The PDK used here is ASAP7 with modified .lib files: the timing, capacitance and power values were changed, while the .lef, .gds and wire RC files are unchanged. All results below are for the modified .lib, and differ from what the original PDK gives.

File: config.mk
export PLATFORM = asap7
export DESIGN_NAME = cdb_arbiter
export DESIGN_NICKNAME = d
export VERILOG_FILES = /design/src/rtl/cdb_arbiter.sv
export SDC_FILE = /design/constraint.sdc
export NUM_CORES = 1
export LEC_CHECK = 0
export ABC_AREA = 1
export BUFFER_PORTS_ARGS = -buffer_cell BUFx4_ASAP7_75t_R
export CORE_MARGIN = 1
export CORE_UTILIZATION = 40
export CORNER = TC
export DETAILED_ROUTE_END_ITERATION = 16
export PLACE_DENSITY_LB_ADDON = 0.2
export SYNTH_ARGS = -nofsm -noshare
export SYNTH_HDL_FRONTEND = slang
export SYNTH_SLANG_ARGS = --single-unit
export TC_NLDM_LIB_FILES = /design/modified/asap7sc7p5t_AO_RVT_TT_nldm_211120.lib /design/modified/asap7sc7p5t_INVBUF_RVT_TT_nldm_220122.lib /design/modified/asap7sc7p5t_OA_RVT_TT_nldm_211120.lib /design/modified/asap7sc7p5t_SIMPLE_RVT_TT_nldm_211120.lib /design/modified/asap7sc7p5t_SEQ_RVT_TT_nldm_220123.lib
File: constraint.sdc
# times in ps, capacitances in fF
create_clock -name clk -period 650 [get_ports clk]
set_input_delay 32.5 -clock clk [delete_from_list [all_inputs] [get_ports clk]]
set_output_delay 32.5 -clock clk [all_outputs]
set_load 5 [all_outputs]
File: src/rtl/cdb_arbiter.sv
// rtl/cdb_arbiter.sv - common data bus arbiter with registered broadcast and saturating count
// Round-robin arbitration when CDB_ARB_ROUND_ROBIN_EN is defined, fixed lowest-index priority otherwise.
module cdb_arbiter #(
   parameter int NREQ = 4
) (
   input  logic              clk,
   input  logic              rst,
   input  logic [NREQ-1:0]   req,
   input  logic [NREQ*4-1:0] req_id,
   input  logic [NREQ*8-1:0] req_val,
   input  logic              flush,
   output logic [NREQ-1:0]   grant,
   output logic              cdb_valid,
   output logic [3:0]        cdb_id,
   output logic [7:0]        cdb_val,
   output logic [15:0]       bcast_count
);

   logic [NREQ-1:0] w_grant;
   logic            w_any;
   logic [3:0]      w_sel_id;
   logic [7:0]      w_sel_val;

   logic            r_cdb_valid;
   logic [3:0]      r_cdb_id;
   logic [7:0]      r_cdb_val;
   logic [15:0]     r_bcast_count;

`ifdef CDB_ARB_ROUND_ROBIN_EN
   localparam int PW = (NREQ > 1) ? $clog2(NREQ) : 1;

   logic [PW-1:0] r_ptr;
   logic [PW-1:0] w_next_ptr;
   int            w_dist;
   int            w_best;

   // Winner is the requester closest to r_ptr going upward with wrap.
   always_comb begin
      w_grant    = '0;
      w_any      = 1'b0;
      w_sel_id   = '0;
      w_sel_val  = '0;
      w_next_ptr = r_ptr;
      w_dist     = 0;
      w_best     = NREQ;
      for (int j = 0; j < NREQ; j++) begin
         w_dist = (j >= int'(r_ptr)) ? (j - int'(r_ptr)) : (j + NREQ - int'(r_ptr));
         if (req[j] && (w_dist < w_best)) begin
            w_best     = w_dist;
            w_any      = 1'b1;
            w_grant    = '0;
            w_grant[j] = 1'b1;
            w_sel_id   = req_id[4*j +: 4];
            w_sel_val  = req_val[8*j +: 8];
            w_next_ptr = (j == NREQ - 1) ? '0 : PW'(j + 1);
         end
      end
      if (rst || flush) begin
         w_grant = '0;
         w_any   = 1'b0;
      end
   end
`else
   always_comb begin
      w_grant   = '0;
      w_any     = 1'b0;
      w_sel_id  = '0;
      w_sel_val = '0;
      for (int j = 0; j < NREQ; j++) begin
         if (req[j] && !w_any) begin
            w_any      = 1'b1;
            w_grant[j] = 1'b1;
            w_sel_id   = req_id[4*j +: 4];
            w_sel_val  = req_val[8*j +: 8];
         end
      end
      if (rst || flush) begin
         w_grant = '0;
         w_any   = 1'b0;
      end
   end
`endif

   // Losers are not latched; the FU keeps presenting its result until granted.
   always_ff @(posedge clk or posedge rst) begin
      if (rst) begin
         r_cdb_valid   <= 1'b0;
         r_cdb_id      <= '0;
         r_cdb_val     <= '0;
         r_bcast_count <= '0;
`ifdef CDB_ARB_ROUND_ROBIN_EN
         r_ptr         <= '0;
`endif
      end else begin
         r_cdb_valid <= w_any;
         if (w_any) begin
            r_cdb_id  <= w_sel_id;
            r_cdb_val <= w_sel_val;
            if (r_bcast_count != 16'hFFFF)
               r_bcast_count <= r_bcast_count + 16'd1;
`ifdef CDB_ARB_ROUND_ROBIN_EN
            r_ptr <= w_next_ptr;
`endif
         end
      end
   end

   assign grant       = w_grant;
   assign cdb_valid   = r_cdb_valid;
   assign cdb_id      = r_cdb_id;
   assign cdb_val     = r_cdb_val;
   assign bcast_count = r_bcast_count;

endmodule

File: asap7_excerpts/config.mk
# Excerpt of asap7/config.mk
# The design's config.mk overrides what is set with ?=.
export DONT_USE_CELLS          = *x1p*_ASAP7* *xp*_ASAP7*
export DONT_USE_CELLS          += SDF* ICG*
export IO_PLACER_H             ?= M4
export IO_PLACER_V             ?= M5
export MIN_ROUTING_LAYER       ?= M2
export MIN_CLK_ROUTING_LAYER   ?= M4
export MAX_ROUTING_LAYER       ?= M7
File: asap7_excerpts/tech.lef
# Excerpt of asap7/lef/asap7_tech_1x_201209.lef
LAYER M2
  TYPE ROUTING ;
  DIRECTION HORIZONTAL ;
  WIDTH 0.018 ;
  PITCH 0.045 0.036 ;
END M2
LAYER M3
  TYPE ROUTING ;
  DIRECTION VERTICAL ;
  PITCH 0.036 ;
  WIDTH 0.018 ;
END M3
LAYER M4
  TYPE ROUTING ;
  DIRECTION HORIZONTAL ;
  PITCH 0.048 ;
  WIDTH 0.024 ;
END M4
LAYER M5
  TYPE ROUTING ;
  DIRECTION VERTICAL ;
  PITCH 0.048 ;
  WIDTH 0.024 ;
END M5
LAYER M6
  TYPE ROUTING ;
  DIRECTION HORIZONTAL ;
  PITCH 0.064 ;
  WIDTH 0.032 ;
END M6
LAYER M7
  TYPE ROUTING ;
  DIRECTION VERTICAL ;
  PITCH 0.064 ;
  WIDTH 0.032 ;
  TYPE ROUTING ;
  DIRECTION VERTICAL ;
END M7
# Excerpt of asap7/lef/asap7sc7p5t_28_R_1x_220121a.lef
SITE asap7sc7p5t
  CLASS CORE ;
  SIZE 0.054 BY 0.270 ;
END asap7sc7p5t
File: asap7_excerpts/setRC.tcl
# Excerpt of asap7/setRC.tcl
# kohm/um and fF/um, for estimates until the routed wires are extracted.
set_layer_rc -layer M2 -resistance 4.62311E-02 -capacitance 1.84542E-01
set_layer_rc -layer M3 -resistance 3.63251E-02 -capacitance 1.53955E-01
set_layer_rc -layer M4 -resistance 2.03083E-02 -capacitance 1.89434E-01
set_layer_rc -layer M5 -resistance 1.93005E-02 -capacitance 1.71593E-01
set_layer_rc -layer M6 -resistance 1.18619E-02 -capacitance 1.76146E-01
set_layer_rc -layer M7 -resistance 1.25311E-02 -capacitance 1.47030E-01
set_wire_rc -signal -resistance 3.23151E-02 -capacitance 1.73323E-01
set_wire_rc -clock -resistance 5.13971E-02 -capacitance 1.44549E-01
File: asap7_excerpts/modified/cells.lib
/* modified .lib: these are not the original PDK's values */
/* Excerpt of the modified library that the flow read. It holds, for a selection of cell families,
   the type with the most instances after synthesis of run 1. Some cells of the worst setup path
   after layout of run 1 are included. Delay tables are given for some arcs of that path, cut to the
   rows and columns near its slews and loads. The other tables are samples, cut to their first index
   points. All files have the units and conditions of the first. Other cells, attributes and tables
   are omitted. */
/* /design/modified/asap7sc7p5t_AO_RVT_TT_nldm_211120.lib (modified) */
library (asap7sc7p5t_AO_RVT_TT_nldm_211120) {
  delay_model : table_lookup;
  capacitive_load_unit (1,ff);
  leakage_power_unit : "1pW";
  time_unit : "1ps";
  voltage_unit : "1V";
  nom_voltage : 0.7;
  lu_table_template (delay_template_7x7_x1) {
    variable_1 : input_net_transition;
    variable_2 : total_output_net_capacitance;
  }
  cell (AOI22x1_ASAP7_75t_R) {
    area : 0.1458;
    leakage_power () {
      value : 377.372;
    }
    pin (Y) {
      direction : output;
      function : "(!A1 * !B1) + (!A1 * !B2) + (!A2 * !B1) + (!A2 * !B2)";
      timing () {
        related_pin : "A1";
        timing_sense : negative_unate;
        timing_type : combinational;
        cell_rise (delay_template_7x7_x1) {
          index_1 ("5, 10, 20");
          index_2 ("0.72, 1.44, 2.88");
          values ( \
            "20.8458, 25.8902, 35.8181", \
            "23.5674, 28.4891, 38.4436", \
            "29.3433, 34.3, 44.3119" \
          );
        }
      }
    }
    pin (A1) {
      direction : input;
      capacitance : 1.09268;
      rise_capacitance : 1.09268;
      fall_capacitance : 1.07476;
    }
    pin (A2) {
      direction : input;
      capacitance : 1.22958;
      rise_capacitance : 1.22952;
      fall_capacitance : 1.22958;
    }
    pin (B1) {
      direction : input;
      capacitance : 0.997004;
      rise_capacitance : 0.997004;
      fall_capacitance : 0.996042;
    }
    pin (B2) {
      direction : input;
      capacitance : 1.14378;
      rise_capacitance : 1.12949;
      fall_capacitance : 1.14378;
    }
  }
}
/* /design/modified/asap7sc7p5t_INVBUF_RVT_TT_nldm_220122.lib (modified) */
library (asap7sc7p5t_INVBUF_RVT_TT_nldm_211120) {
  lu_table_template (delay_template_7x7_x1) {
    variable_1 : input_net_transition;
    variable_2 : total_output_net_capacitance;
  }
  cell (BUFx2_ASAP7_75t_R) {
    area : 0.0729;
    leakage_power () {
      value : 193.725;
    }
    pin (Y) {
      direction : output;
      function : "A";
      timing () {
        related_pin : "A";
        timing_sense : positive_unate;
        timing_type : combinational;
        cell_rise (delay_template_7x7_x1) {
          index_1 ("5, 10, 20");
          index_2 ("1.44, 2.88, 5.76");
          values ( \
            "19.3672, 23.159, 29.9919", \
            "21.4002, 25.1123, 32.0704", \
            "25.0947, 28.8319, 35.6347" \
          );
        }
      }
    }
    pin (A) {
      direction : input;
      capacitance : 0.694563;
      rise_capacitance : 0.694563;
      fall_capacitance : 0.694499;
    }
  }
  cell (INVx1_ASAP7_75t_R) {
    area : 0.04374;
    leakage_power () {
      value : 83.3888;
    }
    pin (Y) {
      direction : output;
      function : "!A";
      timing () {
        related_pin : "A";
        timing_sense : negative_unate;
        timing_type : combinational;
        cell_rise (delay_template_7x7_x1) {
          index_1 ("5, 10, 20");
          index_2 ("0.72, 1.44");
          values ( \
            "8.01229, 11.4158", \
            "10.0913, 13.4744", \
            "13.4481, 17.7116" \
          );
        }
      }
    }
    pin (A) {
      direction : input;
      capacitance : 0.8617;
      rise_capacitance : 0.8617;
      fall_capacitance : 0.861309;
    }
  }
}
/* /design/modified/asap7sc7p5t_OA_RVT_TT_nldm_211120.lib (modified) */
library (asap7sc7p5t_OA_RVT_TT_nldm_211120) {
  lu_table_template (delay_template_7x7_x1) {
    variable_1 : input_net_transition;
    variable_2 : total_output_net_capacitance;
  }
  cell (OAI21x1_ASAP7_75t_R) {
    area : 0.11664;
    leakage_power () {
      value : 214.33;
    }
    pin (Y) {
      direction : output;
      function : "(!A1 * !A2) + (!B)";
      timing () {
        related_pin : "A1";
        timing_sense : negative_unate;
        timing_type : combinational;
        cell_rise (delay_template_7x7_x1) {
          index_1 ("5, 10, 20");
          index_2 ("0.72, 1.44, 2.88");
          values ( \
            "13.2244, 16.8722, 24.1116", \
            "15.1662, 18.8506, 26.1357", \
            "19.1939, 23.0694, 30.3799" \
          );
        }
      }
    }
    pin (A1) {
      direction : input;
      capacitance : 1.13465;
      rise_capacitance : 1.13465;
      fall_capacitance : 1.11899;
    }
    pin (A2) {
      direction : input;
      capacitance : 0.971547;
      rise_capacitance : 0.971547;
      fall_capacitance : 0.97147;
    }
    pin (B) {
      direction : input;
      capacitance : 1.2757;
      rise_capacitance : 1.27352;
      fall_capacitance : 1.2757;
    }
  }
}
/* /design/modified/asap7sc7p5t_SIMPLE_RVT_TT_nldm_211120.lib (modified) */
library (asap7sc7p5t_SIMPLE_RVT_TT_nldm_211120) {
  lu_table_template (delay_template_7x7_x1) {
    variable_1 : input_net_transition;
    variable_2 : total_output_net_capacitance;
  }
  power_lut_template (power_template_7x7_x1) {
    variable_1 : input_transition_time;
    variable_2 : total_output_net_capacitance;
  }
  cell (AND2x2_ASAP7_75t_R) {
    area : 0.08748;
    leakage_power () {
      value : 328.031;
    }
    pin (Y) {
      direction : output;
      function : "(A * B)";
    }
    pin (A) {
      direction : input;
      capacitance : 0.483326;
      rise_capacitance : 0.483326;
      fall_capacitance : 0.470103;
    }
    pin (B) {
      direction : input;
      capacitance : 0.526322;
      rise_capacitance : 0.526025;
      fall_capacitance : 0.526322;
    }
  }
  cell (AND2x4_ASAP7_75t_R) {
    area : 0.1458;
    pin (Y) {
      direction : output;
      function : "(A * B)";
      timing () {
        related_pin : "A";
        timing_sense : positive_unate;
        timing_type : combinational;
        cell_fall (delay_template_7x7_x1) {
          index_1 ("20, 40, 80");
          index_2 ("2.88, 5.76, 11.52");
          values ( \
            "25.7394, 28.9691, 34.4341", \
            "32.7034, 35.9308, 41.495", \
            "42.5993, 46.1705, 51.9412" \
          );
        }
      }
    }
    pin (A) {
      direction : input;
      capacitance : 1.02282;
      rise_capacitance : 1.02282;
      fall_capacitance : 1.00014;
    }
    pin (B) {
      direction : input;
      capacitance : 0.986417;
      rise_capacitance : 0.98545;
      fall_capacitance : 0.986417;
    }
  }
  cell (NAND2x1_ASAP7_75t_R) {
    area : 0.08748;
    leakage_power () {
      value : 145.977;
    }
    pin (Y) {
      direction : output;
      function : "(!A) + (!B)";
      timing () {
        related_pin : "A";
        timing_sense : negative_unate;
        timing_type : combinational;
        cell_rise (delay_template_7x7_x1) {
          index_1 ("10, 20, 40, 80");
          index_2 ("0.72, 1.44, 2.88");
          values ( \
            "13.1808, 16.5179, 22.7987", \
            "17.1683, 20.4424, 26.801", \
            "23.2513, 27.5991, 35.0383", \
            "31.8184, 37.9838, 47.9078" \
          );
        }
      }
      internal_power () {
        related_pin : "B";
        rise_power (power_template_7x7_x1) {
          index_1 ("5, 10");
          index_2 ("0.72, 1.44");
          values ( \
            "0.190017, 0.197576", \
            "0.182542, 0.188464" \
          );
        }
      }
    }
    pin (A) {
      direction : input;
      capacitance : 1.33675;
      rise_capacitance : 1.33675;
      fall_capacitance : 1.28786;
    }
    pin (B) {
      direction : input;
      capacitance : 1.33695;
      rise_capacitance : 1.33494;
      fall_capacitance : 1.33695;
    }
  }
  cell (NAND2x2_ASAP7_75t_R) {
    area : 0.1458;
    pin (Y) {
      direction : output;
      function : "(!A) + (!B)";
      timing () {
        related_pin : "A";
        timing_sense : negative_unate;
        timing_type : combinational;
        cell_rise (delay_template_7x7_x1) {
          index_1 ("40, 80");
          index_2 ("2.88, 5.76, 11.52");
          values ( \
            "27.5589, 34.9738, 47.6535", \
            "37.8026, 47.7925, 63.5659" \
          );
        }
      }
    }
    pin (A) {
      direction : input;
      capacitance : 2.59477;
      rise_capacitance : 2.59477;
      fall_capacitance : 2.49418;
    }
    pin (B) {
      direction : input;
      capacitance : 2.75335;
      rise_capacitance : 2.75149;
      fall_capacitance : 2.75335;
    }
  }
  cell (NOR2x1_ASAP7_75t_R) {
    area : 0.08748;
    leakage_power () {
      value : 100.117;
    }
    pin (Y) {
      direction : output;
      function : "(!A * !B)";
      internal_power () {
        related_pin : "B";
        rise_power (power_template_7x7_x1) {
          index_1 ("5, 10");
          index_2 ("0.72, 1.44, 2.88");
          values ( \
            "0.223519, 0.2279, 0.231048", \
            "0.216433, 0.223173, 0.225043" \
          );
        }
      }
    }
    pin (A) {
      direction : input;
      capacitance : 1.01137;
      rise_capacitance : 0.97338;
      fall_capacitance : 1.01137;
    }
    pin (B) {
      direction : input;
      capacitance : 1.02735;
      rise_capacitance : 1.02735;
      fall_capacitance : 1.02486;
    }
  }
  cell (NOR2x2_ASAP7_75t_R) {
    area : 0.1458;
    pin (Y) {
      direction : output;
      function : "(!A * !B)";
      timing () {
        related_pin : "A";
        timing_sense : negative_unate;
        timing_type : combinational;
        cell_rise (delay_template_7x7_x1) {
          index_1 ("20, 40");
          index_2 ("11.52, 23.04");
          values ( \
            "35.3284, 58.9762", \
            "40.9202, 64.5854" \
          );
        }
        cell_fall (delay_template_7x7_x1) {
          index_1 ("20, 40, 80, 160");
          index_2 ("5.76, 11.52");
          values ( \
            "22.3287, 32.2522", \
            "29.3935, 39.6811", \
            "39.6226, 53.3392", \
            "53.694, 72.4562" \
          );
        }
      }
    }
    pin (A) {
      direction : input;
      capacitance : 1.9501;
      rise_capacitance : 1.88127;
      fall_capacitance : 1.9501;
    }
    pin (B) {
      direction : input;
      capacitance : 2.07134;
      rise_capacitance : 2.07134;
      fall_capacitance : 2.06396;
    }
  }
  cell (TIEHIx1_ASAP7_75t_R) {
    area : 0.04374;
    leakage_power () {
      value : 1.19249;
    }
    pin (H) {
      direction : output;
      function : "1";
    }
  }
  cell (XOR2x2_ASAP7_75t_R) {
    area : 0.16038;
    leakage_power () {
      value : 361.335;
    }
    pin (Y) {
      direction : output;
      function : "(A * !B) + (!A * B)";
      timing () {
        related_pin : "A";
        timing_sense : positive_unate;
        timing_type : combinational;
        when : "!B";
        cell_rise (delay_template_7x7_x1) {
          index_1 ("5, 10");
          index_2 ("1.44, 2.88");
          values ( \
            "24.4132, 28.5535", \
            "25.6916, 29.8292" \
          );
        }
      }
    }
    pin (A) {
      direction : input;
      capacitance : 1.18788;
      rise_capacitance : 1.0825;
      fall_capacitance : 1.18788;
    }
    pin (B) {
      direction : input;
      capacitance : 1.25392;
      rise_capacitance : 1.25392;
      fall_capacitance : 1.24399;
    }
  }
}
/* /design/modified/asap7sc7p5t_SEQ_RVT_TT_nldm_220123.lib (modified) */
library (asap7sc7p5t_SEQ_RVT_TT_nldm_220123) {
  lu_table_template (delay_template_7x7) {
    variable_1 : input_net_transition;
    variable_2 : total_output_net_capacitance;
  }
  power_lut_template (passive_power_template_7x1) {
    variable_1 : input_transition_time;
  }
  cell (DFFASRHQNx1_ASAP7_75t_R) {
    area : 0.37908;
    leakage_power () {
      value : 669.448;
    }
    pin (QN) {
      direction : output;
      function : "IQN";
      timing () {
        related_pin : "CLK";
        timing_sense : non_unate;
        timing_type : rising_edge;
        cell_rise (delay_template_7x7) {
          index_1 ("10, 20, 40");
          index_2 ("1.44, 2.88, 5.76");
          values ( \
            "89.6212, 102.765, 124.491", \
            "94.8152, 107.945, 129.663", \
            "103.383, 116.529, 138.254" \
          );
        }
      }
    }
    pin (CLK) {
      direction : input;
      capacitance : 0.555479;
      rise_capacitance : 0.555479;
      fall_capacitance : 0.553315;
      internal_power () {
        when : "(!D * !RESETN * !SETN * !QN)";
        rise_power (passive_power_template_7x1) {
          index_1 ("5, 10");
          values ( \
            "0.149528, 0.1479" \
          );
        }
      }
    }
    pin (D) {
      direction : input;
      capacitance : 0.674015;
      rise_capacitance : 0.674015;
      fall_capacitance : 0.670506;
    }
    pin (RESETN) {
      direction : input;
      capacitance : 0.887748;
      rise_capacitance : 0.887748;
      fall_capacitance : 0.884789;
    }
    pin (SETN) {
      direction : input;
      capacitance : 1.29534;
      rise_capacitance : 1.29269;
      fall_capacitance : 1.29534;
    }
    ff (IQN,IQNN) {
      clear : "!SETN";
      clocked_on : "CLK";
      next_state : "!D";
      preset : "!RESETN";
    }
  }
}
The following results are with the modified .lib, not the original.
; Cells and area after synthesis of run 1, for the excerpt's cell types
[synth_cells_by_type]
columns = cell_type, n, area_um2
row1 = NOR2x1, 66, 5.774
row2 = NAND2x1, 64, 5.599
row3 = INVx1, 33, 1.443
row4 = DFFASRHQNx1, 29, 10.993
row5 = AND2x2, 16, 1.400
row6 = OAI21x1, 11, 1.283
row7 = XOR2x2, 10, 1.604
row8 = AOI22x1, 8, 1.166
row9 = NOR2x2, 5, 0.729
row10 = BUFx2, 4, 0.292
row11 = NAND2x2, 3, 0.437
row12 = AND2x4, 1, 0.146
row13 = TIEHIx1, 1, 0.044
row14 = other types (10), 28, 3.208
row15 = all cells, 279, 34.117

; Cell delays on the worst setup path of the routed design of run 1
; With extracted wires. A load is pins plus wire; the timer also models wire resistance, so a delay can differ from the table's value at that load.
[layout_launch]
path_kind = flip-flop to flip-flop
launch_clk_at_ps = 62.4
[layout_path_arcs]
columns = cell_type, pins, edges, wire_delay_in_ps, in_slew_ps, fanout, load_fF, arc_delay_ps, t_out_ps
row1 = DFFASRHQNx1, CLK to QN, rise to rise, 0.0, 38.3, 4, 5.74, 137.1, 199.5
row2 = NOR2x2, A to Y, rise to fall, 0.5, 98.9, 5, 7.72, 47.6, 247.6
row3 = NAND2x2, A to Y, fall to rise, 0.9, 54.2, 2, 3.14, 31.9, 280.4
row4 = NOR2x2, A to Y, rise to fall, 0.2, 33.1, 4, 6.41, 28.0, 308.6
row5 = AND2x4, A to Y, fall to fall, 0.2, 32.9, 7, 9.49, 36.8, 345.6
row6 = NOR2x2, A to Y, fall to rise, 0.3, 23.1, 9, 13.10, 38.6, 384.6
row7 = NAND2x1, B to Y, rise to fall, 0.9, 73.2, 1, 1.35, 21.7, 407.2
row8 = NAND2x1, A to Y, fall to rise, 0.1, 26.7, 1, 0.77, 19.5, 426.8
[layout_path_end]
arrival_time_ps = 426.9
required_ps = 684.8
setup_slack_ps = 257.9

The following results are with the modified .lib, not the original.
==> flow_summary.toml, run 1 <==
[status]
status = "finished, final reports clean"

[job]
drv_cap = 0

[route]
drt-total-wl_um = 730
drtPass1Iterations = 3
wl_per_cell_um = 1.580
viasPerCell = 5.686
drt_iter0_markers = 48
num_vias = 2627
drcViolationCount = 0
ant_nets = 0

[critical_path]
critPathMaxFanout = 9
critPathKind = "reg -> reg"
cpPeakStageDelay_ps = 137
cp.arrival_ps = 427
rrSetupSlack_ps = 258
critPathRequiredTime_ps = 685
cp-start-kind = "flop"
endpoint_kind = "flop"
crit_path_frequent_cell = "NOR2x2"
crit_path_top_delay_cell = "DFFASRHQNx1"
crit_chain = "NOR2x2 > NAND2x2 > NOR2x2 > AND2x4 > NOR2x2 > NAND2x1 > NAND2x1"

[grt]
grt_pass1_wl_um = 1185
grt_max_degree = 32
gr-total-overflow = 0
grt_pass1_vias = 2594
grt.total_usage = 0.07400

[pwr]
internal_power_uw = 82.17
comb_power_share = 0.579
p_switching_uw = 102.4
power_frac_seq = 0.240
clkPwrFrac = 0.180
power_density_nw_per_um2 = 3993
swShare = 0.5546
p_leak_uw = 0.05906
peakVddDrop_mv = 1.059

[clock_network]
path_clk_slew_ps = 38
cts_max_path_buffers = 2
htree_levels = 2
clk_latency_ps = 62
cts_tree = "built"
cts_buffers = 5
cts_sinks = 29
root_buffer = "BUFx2"

[synth]
synth_compound_area_frac = 0.08547
syn_inst = 279
synthAdderAreaFrac = 0
synthXorXnorAreaFrac = 0.05684
yosys.area_share.simple = 0.4667
syn_area_um2 = 34.12
synth_comb_area_leader = "simple AND/OR/NAND/NOR gates"
yosys_warnings = 1
ys_seq_area_frac = 0.3222
ys_types = 23
synth.avg_cell_area_um2 = 0.1223
ys_ff_latch = 29

[place]
io_buffers = 87
gp_congestion = 0.5720
place_inst = 453
post_dp_cell_area_um2 = 45.48
preCtsSetupSlack_ps = 237.3
dpl.hpwl_um = 599.9

[die]
die_w_um = 11.24
num_io_pins = 88
die_area_um2 = 126.2
core.rowCount = 33
die_y_um = 11.24
core_um2 = 81.79
start_util = 0.4171

[layout]
synthToLayoutAreaGrowth_pct = 35.51
nFillCells = 488
drive_gt1_frac = 0.3384
num_antenna_cells = 0
final_net_count = 450
final_cells = 462
fin_area_um2 = 46.23

[timing]
finalSetupViolCount = 0
slew_headroom = 0.3702
hold_viol_final = 0
max_freq_mhz = 2550
finalSetupTns_ps = 0
setup_ws_ps = 257.9
worst_slew_pin_slew_ps = 201.5
period_needed_ps = 392.1
rsz0062_at_grt = "false"
drv_slew = 0
fin_skew_ps = 6.141
finalCritPeriodShare = 0.6032

[min_path]
hold_path_class = "in -> reg"
## final timing paths
check,cells after the start,to,start
min reg2reg,1,bcast_count[15]$_DFFE_PP0P_,bcast_count[15]$_DFFE_PP0P_
min in group asynchronous,4,cdb_val[0]$_DFFE_PP0P_,rst
min,5,cdb_val[7]$_DFFE_PP0P_,req_val[31]
max reg2reg,7,bcast_count[7]$_DFFE_PP0P_,bcast_count[0]$_DFFE_PP0P_
max in group asynchronous,4,cdb_val[6]$_DFFE_PP0P_,rst
max,7,bcast_count[7]$_DFFE_PP0P_,bcast_count[0]$_DFFE_PP0P_
## per-stage QoR
step                      utilization  hold slack (ps)  total power, uW
final                          0.5652            7.348            184.6
after global routing           0.5652            4.907            193.1
after CTS                      0.5652            6.354            186.4
after detailed placement       0.5560            79.09            152.7
after global placement         0.5560            78.53            151.9
after floorplan                     -            57.06            123.4
## power by group through the flow
stage               combinational, uW  clock [uW]  sequential [uW]
global placement                  107           0             45.1
detailed placement                107           0             45.3
finish                            107        33.3             44.4
CTS                               108        34.0             44.4
global route                      112        35.8             45.3
floorplan                        79.1           0             44.3
## cell families (layout without fill, tap and decap cells)
family / Yosys count / count (layout)
flip-flops: 29 / 29
XOR/XNOR: 12 / 12
other: 1 / 29
AO/OA/AOI/OAI: 23 / 23
buffers and inverters: 42 / 131
AND/OR/NAND/NOR: 172 / 172
## state kept, by name, summed over array words and instances (netlist names)
register and flops:
cdb_val 8, cdb_valid 1, bcast_count 16, cdb_id 4
## cells in the mapped netlist
cell type    number  area [um^2]
TIEHIx1           1      0.04374
BUFx6f            2       0.2916
BUFx2             4       0.2916
DFFASRHQNx1      29        10.99
NOR2x2            5       0.7290
XOR2x2           10        1.604
AOI22x1           8        1.166
AOI21x1           4       0.4666
NAND3x1           1       0.1604
BUFx3             2       0.1750
INVx1            33        1.443
INVx5             1       0.1021
AND2x4            1       0.1458
NOR3x1            3       0.4811
NAND2x1          64        5.599
AND3x1            9       0.7873
OAI21x1          11        1.283
XOR2x1            1       0.1750
XNOR2x2           1       0.1604
AND4x1            4       0.4082
NOR2x1           66        5.774
NAND2x2           3       0.4374
AND2x2           16        1.400
## worst max-delay path: cells and delay by family (launching register included)
family / cells / cell delay [ps]
and+or+nand+nor: 7 / 224
DFF: 1 / 137
## layout make-up
type,instances,area [um^2],share of cell area
Sequential cell,29,10.99,0.2378
Tie cell,29,1.268,0.02744
Clock buffer,7,0.6124,0.01325
Tap cell,66,1.925,0.04163
Clock inverter,1,0.07290,0.001577
Multi-Input combinational cell,207,20.78,0.4494
Timing Repair Buffer,89,9.040,0.1955
Inverter,34,1.545,0.03343
## cell usage in the layout, fill, tap and decap left out
cell         netlist  routed
BUFx3              2       1
AND2x2            16      16
AOI22x1            8       8
INVx1             33      33
NOR2x2             5       5
TIEHIx1            1      29
BUFx8              0       1
AOI21x1            4       4
XOR2x1             1       1
DFFASRHQNx1       29      29
XNOR2x2            1       1
NAND2x2            3       3
AND4x1             4       4
NOR3x1             3       3
BUFx4              0      87
INVx3              0       1
OAI21x1           11      11
AND2x4             1       1
XOR2x2            10      10
NOR2x1            66      66
BUFx2              4       7
NAND3x1            1       1
NAND2x1           64      64
AND3x1             9       9
INVx5              1       1
## per-layer routing
| layer | wire length, um | vias up | global-route usage |
|---|---|---|---|
| M6 | 0 | 0 | 0 |
| M7 | 0 | - | 0 |
| M5 | 73 | 2 | 0.04792 |
| M4 | 45 | 70 | 0.02195 |
| M2 | 275 | 1365 | 0.1527 |
| M1 | - | 1046 | - |
| M3 | 335 | 144 | 0.1428 |
## what timing repair did
item                                   CTS  global route
endpoints found under the hold margin    2             0
hold buffers                             1             0
setup buffers                            0             0
resized for setup                        0             0
Note: power is estimated with default switching activity, not from simulation.
==> run 2: changes to the inputs <==
clock period = 345 ps   (was 650 ps; I/O delays follow)
The following results are with the modified .lib, not the original.
==> run 2 against run 1 <==
- cell count is 10% higher
- utilization rose by 4.7 points
- clock power rose by 100%
- register-to-register slack lost 250 ps
- global-route usage grew 0.34 points
- non-clock buffer count grew 46
- sequential power up 66%
- die area unchanged
==> flow_summary.toml, run 2 (synthesis results as in run 1) <==
[die]
core.rowCount = 33
start_util = 0.4171
die_w_um = 11.24
core_um2 = 81.79
die_y_um = 11.24
num_io_pins = 88
die_area_um2 = 126.2

[layout]
synthToLayoutAreaGrowth_pct = 46.84
final_cells = 508
largest_register_ffs = 16
drive_gt1_frac = 0.4072
most-common-layout-cells = "BUFx4 (87), NOR2x1 (66), NAND2x1 (64)"
nFillCells = 497
num_antenna_cells = 0
final_net_count = 496
final_common_cell = "BUFx4"

[clock_network]
htree_levels = 2
cts_setup_buffers = 0
path_clk_slew_ps = 36
ctsHoldBuffers = 25
clk_latency_ps = 63
cts_tree = "built"
cts_max_path_buffers = 2
cts_sinks = 29
root_buffer = "BUFx2"
cts_buffers = 5
post_cts_resized = 0

[timing]
period_needed_ps = 333.5
finalSetupViolCount = 0
max_freq_mhz = 2998
hold_viol_final = 0
drv_slew = 0
finalCritPeriodShare = 0.9667
whs_ps = 3.279
fin_skew_ps = 6.221
worst_slew_pin_slew_ps = 116.4
rsz0062_at_grt = "false"
slew_headroom = 0.6364

[route]
route.m4.wl_um = 62
drt_iter0_markers = 47
ant_nets = 0
viasPerCell = 5.339
wl_m2_um = 279
num_vias = 2712
wl_per_cell_um = 1.459
drcViolationCount = 0
route.m3.wl_um = 351
drtPass1Iterations = 2
drt-total-wl_um = 741

[min_path]
hold-path-cell-count = 4
hold_path_class = "in -> reg"
hold_start = "req_val[25]"
min_to = "cdb_val[1]$_DFFE_PP0P_"

[critical_path]
crit_family = "simple AND/OR/NAND/NOR gates"
crit_path_frequent_cell = "NAND2x1"
worst_r2r_path_depth = 7
critPathMaxFanout = 10
crit_chain = "NOR2x1 > NAND2x1 > NOR2x1 > NAND2x2 > NAND2x2 > NAND2x1 > NAND2x1"
cp.arrival_ps = 369
critPathRequiredTime_ps = 380
cp-start-kind = "flop"
path_buf_inv = 0
r2r_start = "bcast_count[13]$_DFFE_PP0P_"
r2r_end = "bcast_count[3]$_DFFE_PP0P_"
endpoint_kind = "flop"
crit_path_top_delay_cell = "DFFASRHQNx1"
critPathKind = "reg -> reg"
cpPeakStageDelay_ps = 110
rrSetupSlack_ps = 11

[grt]
grt_pass1_wl_um = 1246
grt_pass1_vias = 2811
gr-total-overflow = 0
grt_max_degree = 30
grt.total_usage = 0.07740

[place]
io_buffers = 87
place_inst = 474
gp_congestion = 0.5614
dpl.hpwl_um = 602.5

[pwr]
p_leak_uw = 0.06725
peakVddDrop_mv = 2.393
power_density_nw_per_um2 = 7514

[status]
status = "finished, final reports clean"

[job]
drv_cap = 0
[run 2: cell count changes in the layout (fill, tap and decap cells not counted)]
cell and delta:
BUFx2 +24, BUFx3 +19, BUFx6f +2, BUFx8 +1, INVx2 +1, INVx3 -1
[run 2: how the worst max path moves through the flow]
stage | start | endpoint | cells after the start | slack (ps)
2_1_floorplan | bcast_count[0]$_DFFE_PP0P_ | bcast_count[3]$_DFFE_PP0P_ | 7 | -15
3_3_place_gp | bcast_count[13]$_DFFE_PP0P_ | bcast_count[3]$_DFFE_PP0P_ | 7 | 21
3_5_place_dp | bcast_count[5]$_DFFE_PP0P_ | bcast_count[3]$_DFFE_PP0P_ | 7 | 14
4_1_cts | bcast_count[13]$_DFFE_PP0P_ | bcast_count[5]$_DFFE_PP0P_ | 7 | 11
5_1_grt | bcast_count[4]$_DFFE_PP0P_ | bcast_count[6]$_DFFE_PP0P_ | 7 | 1
6_report | bcast_count[13]$_DFFE_PP0P_ | bcast_count[3]$_DFFE_PP0P_ | 7 | 11
[run 2: layer usage]
layer,vias up,part of all wire,global-route usage
M1,1139,-,-
M2,1387,0.38,0.1632
M3,128,0.47,0.1512
M4,58,0.084,0.03131
M5,0,0.066,0.03485
M6,0,0,0
M7,-,0,0
[run 2: power breakdown]
group | internal [uW] | switching, uW | total [uW]
combinational | 90.1 | 145 | 235
sequential | 59.9 | 13.7 | 73.5
clock | 26.2 | 41.3 | 67.5
[run 2: tightest hold or removal path: stages]
cell,delay [ps]
BUFx4,25
NAND2x1,12
AND4x1,30
NOR2x1,11
[run 2: final cells by class]
class	count	area [um^2]	area share
Clock buffer	7	0.7144	0.01426
Timing Repair Buffer	135	12.82	0.2558
Tie cell	29	1.268	0.02532
Sequential cell	29	10.99	0.2194
Clock inverter	1	0.05832	0.001164
Tap cell	66	1.925	0.03842
Inverter	34	1.545	0.03085
Multi-Input combinational cell	207	20.78	0.4147
[run 2: stage by stage]
stage	setup TNS, ps	area [um^2]	util	power [uW]	setup slack [ps]
2_1_floorplan	-122.6	35.34	-	232.6	-14.97
3_3_place_gp	0	47.43	0.5799	306.0	20.86
3_5_place_dp	0	47.43	0.5799	307.2	13.90
4_1_cts	0	50.02	0.6116	379.4	11.42
5_1_grt	0	50.10	0.6125	392.7	1.282
6_report	0	50.10	0.6125	376.4	11.49
==> run 3: changes to the inputs <==
CORE_UTILIZATION = 39   (was 40)
REMOVE_ABC_BUFFERS = 1   (was not set)
clock period = 410 ps   (was 345 ps; I/O delays follow)
The following results are with the modified .lib, not the original.
==> run 3 against run 2 <==
- register-to-register slack gained 37 ps
- clock-buffer cell count unchanged
- worst setup slack improved by 37 ps
- die area is 2.1% higher
- critical path type unchanged
- largest cell class unchanged
- largest power group unchanged
==> flow_summary.toml, run 3 (synthesis results as in run 1) <==
[critical_path]
cpPeakStageDelay_ps = 119
r2r_start = "bcast_count[12]$_DFFE_PP0P_"
crit_path_frequent_cell = "NAND2x1"
crit_chain = "NOR2x1 > NAND2x1 > NOR2x1 > AND2x4 > NOR2x2 > NAND2x1 > NAND2x1"
cp.arrival_ps = 396
crit_path_top_delay_cell = "DFFASRHQNx1"
endpoint_kind = "flop"
crit_end = "bcast_count[6]$_DFFE_PP0P_"
rrSetupSlack_ps = 49
crit_cells = 7
critPathKind = "reg -> reg"
path_buf_inv = 0
critPathRequiredTime_ps = 444
r2r_end = "bcast_count[6]$_DFFE_PP0P_"
crit_family = "simple AND/OR/NAND/NOR gates"
worst_r2r_path_depth = 7
critPathMaxFanout = 9
cp-start-kind = "flop"
cp-startpoint = "bcast_count[12]$_DFFE_PP0P_"

[timing]
period_needed_ps = 361.5
max_freq_mhz = 2766
rsz0062_at_grt = "false"
finalSetupTns_ps = 0
whs_ps = 5.522
fin_skew_ps = 5.438
finalSetupViolCount = 0
slew_headroom = 0.5175
finalCritPeriodShare = 0.8817
setup_ws_ps = 48.50
worst_slew_pin_slew_ps = 154.4
drv_slew = 0
hold_viol_final = 0

[die]
die_area_um2 = 128.9
core_um2 = 85.26
die_y_um = 11.35
num_io_pins = 88
core.rowCount = 34
start_util = 0.4001
die_w_um = 11.35

[layout]
most-common-layout-cells = "BUFx4 (87), NOR2x1 (66), NAND2x1 (64)"
largest_register_ffs = 16
final_common_cell = "BUFx4"
num_antenna_cells = 0
final_net_count = 475
drive_gt1_frac = 0.3762
synthToLayoutAreaGrowth_pct = 41.11
nFillCells = 489

[route]
drt_iter0_markers = 49
viasPerCell = 5.395
num_vias = 2633
ant_nets = 0
wl_per_cell_um = 1.498
drcViolationCount = 0
drtPass1Iterations = 3
drt-total-wl_um = 731

[place]
gp_congestion = 0.5499
io_buffers = 87
dpl.hpwl_um = 583.7
preCtsSetupSlack_ps = 49.30

[clock_network]
cts_setup_buffers = 0
cts_buffers = 5
root_buffer = "BUFx2"
path_clk_slew_ps = 35
cts_sinks = 29
htree_levels = 2
clk_latency_ps = 61
cts_tree = "built"
cts_max_path_buffers = 2

[job]
drv_cap = 0

[pwr]
p_leak_uw = 0.06244
power_density_nw_per_um2 = 6264
peakVddDrop_mv = 2.247

[grt]
grt_max_degree = 30
grt_pass1_vias = 2713
grt.total_usage = 0.07517
grt_pass1_wl_um = 1222
gr-total-overflow = 0

[status]
status = "finished, final reports clean"

[min_path]
hold_path_class = "in -> reg"
[run 3: cell types whose count changed in the layout (fill, tap and decap cells not counted), sizes merged]
cell / delta
BUF: -21
INV: -1
[run 3: layout make-up]
| class | count | area (um^2) | area share |
|---|---|---|---|
| tap | 68 | 1.983 | 0.04119 |
| clock buffer | 7 | 0.6124 | 0.01272 |
| timing repair buffer | 114 | 10.96 | 0.2277 |
| multi-input combinational | 207 | 20.78 | 0.4316 |
| inverter | 34 | 1.545 | 0.03210 |
| sequential | 29 | 10.99 | 0.2283 |
| tie | 29 | 1.268 | 0.02635 |
[run 3: timing repair]
| item | in CTS | in global routing |
|---|---|---|
| gates resized for setup | 0 | 0 |
| endpoints found under the hold margin | 37 | 0 |
| hold buffers | 19 | 0 |
[run 3: layer usage]
layer / track usage / wire length, um / vias up
M1: - / - / 1095
M2: 0.1455 / 245 / 1331
M3: 0.1479 / 338 / 171
M4: 0.05398 / 117 / 36
M5: 0.02285 / 30 / 0
M6: 0 / 0 / 0
M7: 0 / 0 / -
[run 3: power by group]
| part | leakage, uW | internal (uW) | total [uW] | switching, uW |
|---|---|---|---|---|
| Clock | 0.000920 | 17.4 | 49.9 | 32.5 |
| Combinational | 0.0499 | 70.0 | 189 | 119 |
| Sequential | 0.0116 | 50.4 | 63.0 | 12.5 |
| Total | 0.0624 | 138 | 302 | 164 |
[run 3: how the worst min path moves through the flow]
| stage | from | end | slack, ps | depth (start not counted) |
|---|---|---|---|---|
| floorplan | req_id[8] | cdb_id[0]$_DFFE_PP0P_ | 45 | 4 |
| global placement | rst | cdb_id[2]$_DFFE_PP0P_ | 67 | 3 |
| detailed placement | rst | cdb_val[2]$_DFFE_PP0P_ | 67 | 3 |
| CTS | req_val[28] | cdb_val[4]$_DFFE_PP0P_ | 4 | 4 |
| global route | req_id[15] | cdb_id[3]$_DFFE_PP0P_ | 3 | 4 |
| finish | req_val[28] | cdb_val[4]$_DFFE_PP0P_ | 6 | 4 |
[run 3: stage by stage]
stage	util	power [uW]	cell area [um^2]	std cells
after global routing	0.5646	315.6	48.14	488
after global placement	0.5412	250.7	46.15	462
after CTS	0.5646	304.3	48.14	488
after floorplan	-	193.9	34.58	299
final	0.5646	301.6	48.14	488
after detailed placement	0.5412	250.8	46.15	462
[run 3: worst register-to-register path: stages (launching register included)]
cell and delay (ps):
DFFASRHQNx1 119, NOR2x1 38, NAND2x1 28, NOR2x1 30, AND2x4 37, NOR2x2 39, NAND2x1 24, NAND2x1 20
